<file path="config.mk">
export PLATFORM = asap7
export DESIGN_NAME = exec_unit
export DESIGN_NICKNAME = d
export VERILOG_FILES = /design/src/rtl/exec_unit.sv
export SDC_FILE = /design/constraint.sdc
export NUM_CORES = 2
export LEC_CHECK = 0
export BUFFER_PORTS_ARGS = -buffer_cell BUFx2_ASAP7_75t_R
export CAP_MARGIN = 20
export CORE_MARGIN = 2
export CORE_UTILIZATION = 45
export CORNER = BC
export DETAILED_ROUTE_END_ITERATION = 8
export SLEW_MARGIN = 5
export SYNTH_ARGS = -nofsm -noshare
export SYNTH_HDL_FRONTEND = slang
export SYNTH_SLANG_ARGS = --single-unit
</file>
<file path="constraint.sdc">
# times in ps, capacitances in fF
create_clock -name clk -period 610 [get_ports clk]
set_clock_uncertainty 10 [all_clocks]
set_input_delay 61 -clock clk [delete_from_list [all_inputs] [get_ports clk]]
set_output_delay 61 -clock clk [all_outputs]
set_load 1 [all_outputs]
</file>
<file path="src/rtl/exec_unit.sv">
// exec_unit: registered integer execution unit between an RS issue port and the CDB.
// Single-cycle RV32I ALU/jump/branch ops, iterative shift-add RV32M multiplies,
// result held until granted, everything in flight dropped on flush.
module exec_unit #(
    parameter int XLEN      = 32,
    parameter int ROB_WIDTH = 4,
    parameter int OP_WIDTH  = 6
) (
    input  logic                 clk,
    input  logic                 rst,
    input  logic                 flush,
    input  logic                 in_valid,
    output logic                 in_ready,
    input  logic [OP_WIDTH-1:0]  in_op,
    input  logic [XLEN-1:0]      in_a,
    input  logic [XLEN-1:0]      in_b,
    input  logic [XLEN-1:0]      in_imm,
    input  logic [XLEN-1:0]      in_pc,
    input  logic [ROB_WIDTH-1:0] in_tag,
    output logic                 out_valid,
    input  logic                 out_grant,
    output logic [XLEN-1:0]      out_data,
    output logic [ROB_WIDTH-1:0] out_tag,
    output logic                 out_jump,
    output logic [XLEN-1:0]      out_jump_addr
);

    localparam int SHW = $clog2(XLEN);
    localparam int CW  = $clog2(XLEN) + 1;

    localparam logic [OP_WIDTH-1:0] OP_ADD    = OP_WIDTH'(1);
    localparam logic [OP_WIDTH-1:0] OP_SUB    = OP_WIDTH'(2);
    localparam logic [OP_WIDTH-1:0] OP_AND    = OP_WIDTH'(3);
    localparam logic [OP_WIDTH-1:0] OP_OR     = OP_WIDTH'(4);
    localparam logic [OP_WIDTH-1:0] OP_XOR    = OP_WIDTH'(5);
    localparam logic [OP_WIDTH-1:0] OP_ADDI   = OP_WIDTH'(6);
    localparam logic [OP_WIDTH-1:0] OP_ANDI   = OP_WIDTH'(7);
    localparam logic [OP_WIDTH-1:0] OP_ORI    = OP_WIDTH'(8);
    localparam logic [OP_WIDTH-1:0] OP_XORI   = OP_WIDTH'(9);
    localparam logic [OP_WIDTH-1:0] OP_SLL    = OP_WIDTH'(10);
    localparam logic [OP_WIDTH-1:0] OP_SRL    = OP_WIDTH'(11);
    localparam logic [OP_WIDTH-1:0] OP_SRA    = OP_WIDTH'(12);
    localparam logic [OP_WIDTH-1:0] OP_SLLI   = OP_WIDTH'(13);
    localparam logic [OP_WIDTH-1:0] OP_SRLI   = OP_WIDTH'(14);
    localparam logic [OP_WIDTH-1:0] OP_SRAI   = OP_WIDTH'(15);
    localparam logic [OP_WIDTH-1:0] OP_SLT    = OP_WIDTH'(16);
    localparam logic [OP_WIDTH-1:0] OP_SLTI   = OP_WIDTH'(17);
    localparam logic [OP_WIDTH-1:0] OP_SLTU   = OP_WIDTH'(18);
    localparam logic [OP_WIDTH-1:0] OP_SLTIU  = OP_WIDTH'(19);
    localparam logic [OP_WIDTH-1:0] OP_LUI    = OP_WIDTH'(20);
    localparam logic [OP_WIDTH-1:0] OP_AUIPC  = OP_WIDTH'(21);
    localparam logic [OP_WIDTH-1:0] OP_JAL    = OP_WIDTH'(22);
    localparam logic [OP_WIDTH-1:0] OP_JALR   = OP_WIDTH'(23);
    localparam logic [OP_WIDTH-1:0] OP_BEQ    = OP_WIDTH'(24);
    localparam logic [OP_WIDTH-1:0] OP_BNE    = OP_WIDTH'(25);
    localparam logic [OP_WIDTH-1:0] OP_BLT    = OP_WIDTH'(26);
    localparam logic [OP_WIDTH-1:0] OP_BGE    = OP_WIDTH'(27);
    localparam logic [OP_WIDTH-1:0] OP_BLTU   = OP_WIDTH'(28);
    localparam logic [OP_WIDTH-1:0] OP_BGEU   = OP_WIDTH'(29);
    localparam logic [OP_WIDTH-1:0] OP_MUL    = OP_WIDTH'(30);
    localparam logic [OP_WIDTH-1:0] OP_MULH   = OP_WIDTH'(31);
    localparam logic [OP_WIDTH-1:0] OP_MULHSU = OP_WIDTH'(32);
    localparam logic [OP_WIDTH-1:0] OP_MULHU  = OP_WIDTH'(33);

    typedef enum logic [1:0] {IDLE, MUL_BUSY, HOLD} state_t;

    state_t              state;
    logic [CW-1:0]       cnt;
    logic [2*XLEN-1:0]   acc;
    logic [2*XLEN-1:0]   mcand;
    logic [XLEN-1:0]     mplier;
    logic                neg;
    logic                mul_high;

    logic                accept;
    logic                is_mul;
    logic                a_neg;
    logic                b_neg;
    logic [XLEN-1:0]     a_mag;
    logic [XLEN-1:0]     b_mag;
    logic [2*XLEN-1:0]   prod;
    logic [XLEN-1:0]     alu_data;
    logic                alu_jump;
    logic [XLEN-1:0]     alu_addr;

    assign in_ready = !rst && !flush && (state == IDLE || (state == HOLD && out_grant));
    assign accept   = in_valid && in_ready;
    assign is_mul   = (in_op == OP_MUL) || (in_op == OP_MULH) ||
                      (in_op == OP_MULHSU) || (in_op == OP_MULHU);

    // Multiply operand magnitudes and final signed product
    always_comb begin
        a_neg = ((in_op == OP_MULH) || (in_op == OP_MULHSU)) && in_a[XLEN-1];
        b_neg = (in_op == OP_MULH) && in_b[XLEN-1];
        a_mag = a_neg ? -in_a : in_a;
        b_mag = b_neg ? -in_b : in_b;
        prod  = neg ? -acc : acc;
    end

    // Single-cycle ALU, jump and branch result
    always_comb begin
        logic [XLEN-1:0] pc4;
        logic            taken;
        pc4      = in_pc + XLEN'(4);
        taken    = 1'b0;
        alu_data = '0;
        alu_jump = 1'b0;
        alu_addr = '0;
        case (in_op)
            OP_ADD:   alu_data = in_a + in_b;
            OP_SUB:   alu_data = in_a - in_b;
            OP_AND:   alu_data = in_a & in_b;
            OP_OR:    alu_data = in_a | in_b;
            OP_XOR:   alu_data = in_a ^ in_b;
            OP_ADDI:  alu_data = in_a + in_imm;
            OP_ANDI:  alu_data = in_a & in_imm;
            OP_ORI:   alu_data = in_a | in_imm;
            OP_XORI:  alu_data = in_a ^ in_imm;
            OP_SLL:   alu_data = in_a << in_b[SHW-1:0];
            OP_SRL:   alu_data = in_a >> in_b[SHW-1:0];
            OP_SRA:   alu_data = $signed(in_a) >>> in_b[SHW-1:0];
            OP_SLLI:  alu_data = in_a << in_imm[SHW-1:0];
            OP_SRLI:  alu_data = in_a >> in_imm[SHW-1:0];
            OP_SRAI:  alu_data = $signed(in_a) >>> in_imm[SHW-1:0];
            OP_SLT:   alu_data = XLEN'($signed(in_a) < $signed(in_b));
            OP_SLTI:  alu_data = XLEN'($signed(in_a) < $signed(in_imm));
            OP_SLTU:  alu_data = XLEN'(in_a < in_b);
            OP_SLTIU: alu_data = XLEN'(in_a < in_imm);
            OP_LUI:   alu_data = in_imm;
            OP_AUIPC: alu_data = in_pc + in_imm;
            OP_JAL:   alu_data = pc4;
            OP_JALR: begin
                alu_data = pc4;
                alu_jump = 1'b1;
                alu_addr = (in_a + in_imm) & ~XLEN'(1);
            end
            OP_BEQ, OP_BNE, OP_BLT, OP_BGE, OP_BLTU, OP_BGEU: begin
                case (in_op)
                    OP_BEQ:  taken = (in_a == in_b);
                    OP_BNE:  taken = (in_a != in_b);
                    OP_BLT:  taken = ($signed(in_a) < $signed(in_b));
                    OP_BGE:  taken = ($signed(in_a) >= $signed(in_b));
                    OP_BLTU: taken = (in_a < in_b);
                    default: taken = (in_a >= in_b);
                endcase
                alu_data = XLEN'(taken);
                alu_jump = taken;
                alu_addr = taken ? (in_pc + in_imm) : pc4;
            end
            default: ;
        endcase
    end

    // Control FSM, multiply datapath and registered CDB outputs
    always_ff @(posedge clk) begin
        if (rst) begin
            state         <= IDLE;
            cnt           <= '0;
            acc           <= '0;
            mcand         <= '0;
            mplier        <= '0;
            neg           <= 1'b0;
            mul_high      <= 1'b0;
            out_valid     <= 1'b0;
            out_jump      <= 1'b0;
            out_data      <= '0;
            out_tag       <= '0;
            out_jump_addr <= '0;
        end else if (flush) begin
            state     <= IDLE;
            out_valid <= 1'b0;
            out_jump  <= 1'b0;
        end else begin
            case (state)
                IDLE, HOLD: begin
                    if (accept) begin
                        out_tag <= in_tag;
                        if (is_mul) begin
                            acc       <= '0;
                            mcand     <= {{XLEN{1'b0}}, a_mag};
                            mplier    <= b_mag;
                            neg       <= a_neg ^ b_neg;
                            mul_high  <= (in_op != OP_MUL);
                            cnt       <= CW'(XLEN);
                            out_valid <= 1'b0;
                            out_jump  <= 1'b0;
                            state     <= MUL_BUSY;
                        end else begin
                            out_data      <= alu_data;
                            out_jump      <= alu_jump;
                            out_jump_addr <= alu_addr;
                            out_valid     <= 1'b1;
                            state         <= HOLD;
                        end
                    end else if (state == HOLD && out_grant) begin
                        out_valid <= 1'b0;
                        out_jump  <= 1'b0;
                        state     <= IDLE;
                    end
                end
                MUL_BUSY: begin
                    if (cnt != '0) begin
                        if (mplier[0]) begin
                            acc <= acc + mcand;
                        end
                        mcand  <= mcand << 1;
                        mplier <= mplier >> 1;
                        cnt    <= cnt - CW'(1);
                    end else begin
                        out_data      <= mul_high ? prod[2*XLEN-1:XLEN] : prod[XLEN-1:0];
                        out_jump      <= 1'b0;
                        out_jump_addr <= '0;
                        out_valid     <= 1'b1;
                        state         <= HOLD;
                    end
                end
                default: state <= IDLE;
            endcase
        end
    end

endmodule

</file>
==> flow_metrics.py <==
metrics = {
    "routing": {
        "detail-route-antenna-nets": 0,
        "top_layer_used": "M7",
        "wl_m3_mm": 10.4,
        "routed_wl_mm": 22.1,
        "vias": 53300,
        "firstDrtPassIters": 5,
        "drc_errors": 0,
        "initialDrtViolationCount": 1451,
        "drt-wirelength-per-cell_um": 4.10,
        "post_drt_via_cell_ratio": 9.87,
        "m4_length_mm": 3.49,
        "wl_m2_mm": 7.26,
    },
    "placed_design": {
        "dpl.hpwl_mm": 17.6,
        "place_congestion": 0.717,
        "portBuffers": 213,
    },
    "floorplan": {
        "ios": 214,
        "die_w_um": 39.9,
        "start_util_pct": 45.4,
        "dieArea_mm2": 0.00159,
        "core_mm2": 0.00128,
        "placementRows": 132,
        "die_h_um": 39.9,
    },
    "power": {
        "pwr-share-comb_pct": 45.0,
        "pwr-share-clk_pct": 27.7,
        "power_density_mw_per_mm2": 3760,
        "intPower_uw": 1430,
        "p_leak_uw": 0.443,
        "seqPwrFrac_pct": 27.3,
        "power.switching_uw": 779,
        "ir_drop_mv": 2.44,
        "swShare_pct": 35.2,
    },
    "run_status": {
        "status": "completed",
    },
    "setup_path": {
        "worstPathMaxFanout": 21,
        "r2r-end": "out_data[26]",
        "ff2ff_setup_slack_ps": 169,
        "reg2regPathDepth": 12,
        "r2r_start": "acc[3]",
        "worstSetupEndpointType": "flop",
        "crit_path_start_kind": "input pin",
        "path_class": "in -> reg",
        "cp.required_ps": 667,
        "crit_start": "in_b[6]",
        "arrival_ps": 599,
    },
    "layout": {
        "syn_to_final_growth_pct": 1.13,
        "final_layout_size_suffix_gt1_share_pct": 47.9,
        "antennaDiodeCount": 0,
        "n_fill_cell": 7105,
        "nets": 5203,
    },
    "timing": {
        "finalSetupTns_ps": 0,
        "period_share_pct": 88.9,
        "setup-violations-final": 0,
        "slew_headroom_pct": 36.9,
        "slew_violations": 0,
        "timing.hold.ws_ps": 7.77,
        "finalCriticalPeriod_ps": 543,
        "grt_setup_unrepaired": "false",
        "worst_pin_slew_ps": 202,
        "finalHoldViolations": 0,
        "fmax_mhz": 1840,
    },
    "clock_tree": {
        "path_clk_slew_ps": 13,
        "clock_latency_ps": 74,
        "cts_max_level": 1,
        "numCtsBuffers": 17,
        "ctsHoldBuffers": 4,
        "postCtsSetupBuffers": 0,
        "cts_sinks": 240,
        "cts_tree": "built",
        "post_cts_resized": 0,
        "cts.path.max_buffers": 3,
        "cts_root_buffer": "BUFx8",
    },
    "yosys": {
        "syn_area_per_cell_um2": 0.111,
        "yosysTopAreaCell": "DFFHQNx1",
        "synth_seq_cells": 240,
        "synth_warnings": 1,
        "syn_nets": 5381,
        "synthTopCellsByArea": "DFFHQNx1, AO21x1, XNOR2x2",
        "yosys.area.top_type_share_pct": 12.1,
        "synth_ff_type": "DFFHQNx1",
        "syn_area_um2": 581,
        "yosysSeqAreaShare_pct": 12.1,
        "async_flop_share_pct": 0,
        "netlist_instances": 5232,
        "synth_cell_types": 42,
    },
    "hold_path": {
        "hold_end": "state[1]",
        "hold_start": "out_grant",
        "whs_path_depth": 3,
        "holdCritPathClass": "in -> reg",
    },
    "global_routing": {
        "grt_overflow": 0,
        "grt_pass1_wl_mm": 30.1,
        "grt_usage_pct": 15.6,
        "grt_pass1_vias": 43500,
        "grt_max_degree": 59,
    },
    "job": {
        "maxCapViolations": 0,
    },
}
through the flow:
stage	cells	util, %	power, µW	instance area (µm²)	worst slack [ps]
3_5_place_dp	5362	45.3	1600	579	6.21
2_1_floorplan	5232	-	1430	581	50.7
5_1_grt	5396	46.0	2240	587	69.9
4_1_cts	5396	46.0	2190	587	89.1
3_3_place_gp	5360	45.2	1590	578	12.5
6_report	5396	46.0	2210	587	67.5
area by class of cell:
class	count	area [µm²]	area share, %
multi-input cells	4166	459	78.1
clock inverters	4	0.889	0.151
repair buffers	352	28.5	4.85
clock buffers	26	7.45	1.27
inverters	277	12.1	2.07
flip-flops and latches	240	70.0	11.9
well taps	331	9.65	1.64
metal layers:
metal  vias to the layer above  track usage [%]
M1                       18300                -
M2                       29400             34.3
M3                        4939             31.2
M4                         557             6.01
M5                          29             4.01
M6                          12           0.0873
M7                           -            0.214
how the worst max path moves through the flow:
stage                        end  slack, ps
6_report       out_jump_addr[26]         67
5_1_grt        out_jump_addr[26]         70
4_1_cts        out_jump_addr[14]         89
3_5_place_dp   out_jump_addr[26]          6
3_3_place_gp   out_jump_addr[26]         13
2_1_floorplan  out_jump_addr[16]         51
registers in the layout, indices dropped and copies added (netlist names):
name           flops
neg                1
mcand             64
mplier            32
acc               64
out_tag            4
mul_high           1
state              2
out_jump_addr     32
out_valid          1
out_jump           1
cnt                6
out_data          32
cells in the mapped netlist (all sizes together), types with 4 or more instances:
master and count:
INV 277, AOI21 86, AND5 28, OR5 26, OA31 6, AND3 273, AO211 25, OAI22 52
FA 6, NOR2 172, OR2 157, AND2 465, DFFHQN 240, XNOR2 276, AO32 78, AND4 56
AO31 15, NAND3 4, OR4 59, MAJ 200, OA22 8, OR3 197, NAND2 223, AO221 148
BUF 549, AO222 15, OA211 255, XOR2 225, OAI21 77, AOI221 4, AO21 584, AOI211 21
AOI22 5, OA21 388, AO22 22
cells in the final DEF (no fill, tap or decap), types with 8 or more instances in the layout:
| cell type | n |
|---|---|
| AO21x1 | 584 |
| AND2x2 | 465 |
| OA21x2 | 388 |
| INVx1 | 276 |
| XNOR2x2 | 275 |
| AND3x1 | 273 |
| OA211x2 | 255 |
| DFFHQNx1 | 239 |
| XOR2x2 | 225 |
| NAND2x1 | 220 |
| BUFx2 | 217 |
| MAJx2 | 200 |
| OR3x1 | 197 |
| NOR2x1 | 172 |
| OR2x2 | 157 |
| AO221x1 | 148 |
| BUFx3 | 125 |
| AOI21x1 | 86 |
| AO32x1 | 78 |
| OAI21x1 | 77 |
| OR4x1 | 59 |
| AND4x1 | 56 |
| OAI22x1 | 52 |
| AND5x1 | 28 |
| OR5x1 | 26 |
| AO211x2 | 25 |
| AO22x1 | 22 |
| AOI211x1 | 21 |
| AO31x2 | 15 |
| AO222x2 | 15 |
| BUFx16f | 14 |
| BUFx6f | 9 |
| OA22x2 | 8 |
critical path, cell delays in order:
cell and delay (ps):
BUFx2 19, INVx1 19, AO31x2 23, AO32x1 19, OA21x2 27, AO31x2 20, AO21x1 19, AO21x1 24
AO21x1 20, INVx1 9, MAJx2 21, MAJx2 23, FAx1 32, XOR2x2 28, AO21x1 14, OA211x2 28
OR3x1 24, OA211x2 36, BUFx3 28, AND2x2 26, AO21x1 15, AO222x2 27, AND3x1 13
cells by family (layout without fill, tap and decap cells):
kind of cell / Yosys count / after routing / synth area share (%)
AO/OA/AOI/OAI: 1796 / 1796 / 34.7
XOR/XNOR: 501 / 501 / 13.8
adder cells (fa/ha/maj): 206 / 206 / 4.73
buffers and inverters: 826 / 659 / 9.00
flip-flops: 240 / 240 / 12.1
AND/OR/NAND/NOR: 1663 / 1663 / 25.7
power groups by stage:
| stage | Sequential [µW] | Clock (µW) | Combinational, µW |
|---|---|---|---|
| global route | 603 | 629 | 1010 |
| finish | 603 | 612 | 996 |
| detailed placement | 623 | 0 | 973 |
| CTS | 604 | 613 | 975 |
| global placement | 623 | 0 | 970 |
| floorplan | 620 | 0 | 813 |
(Power assumes the default switching activity.)
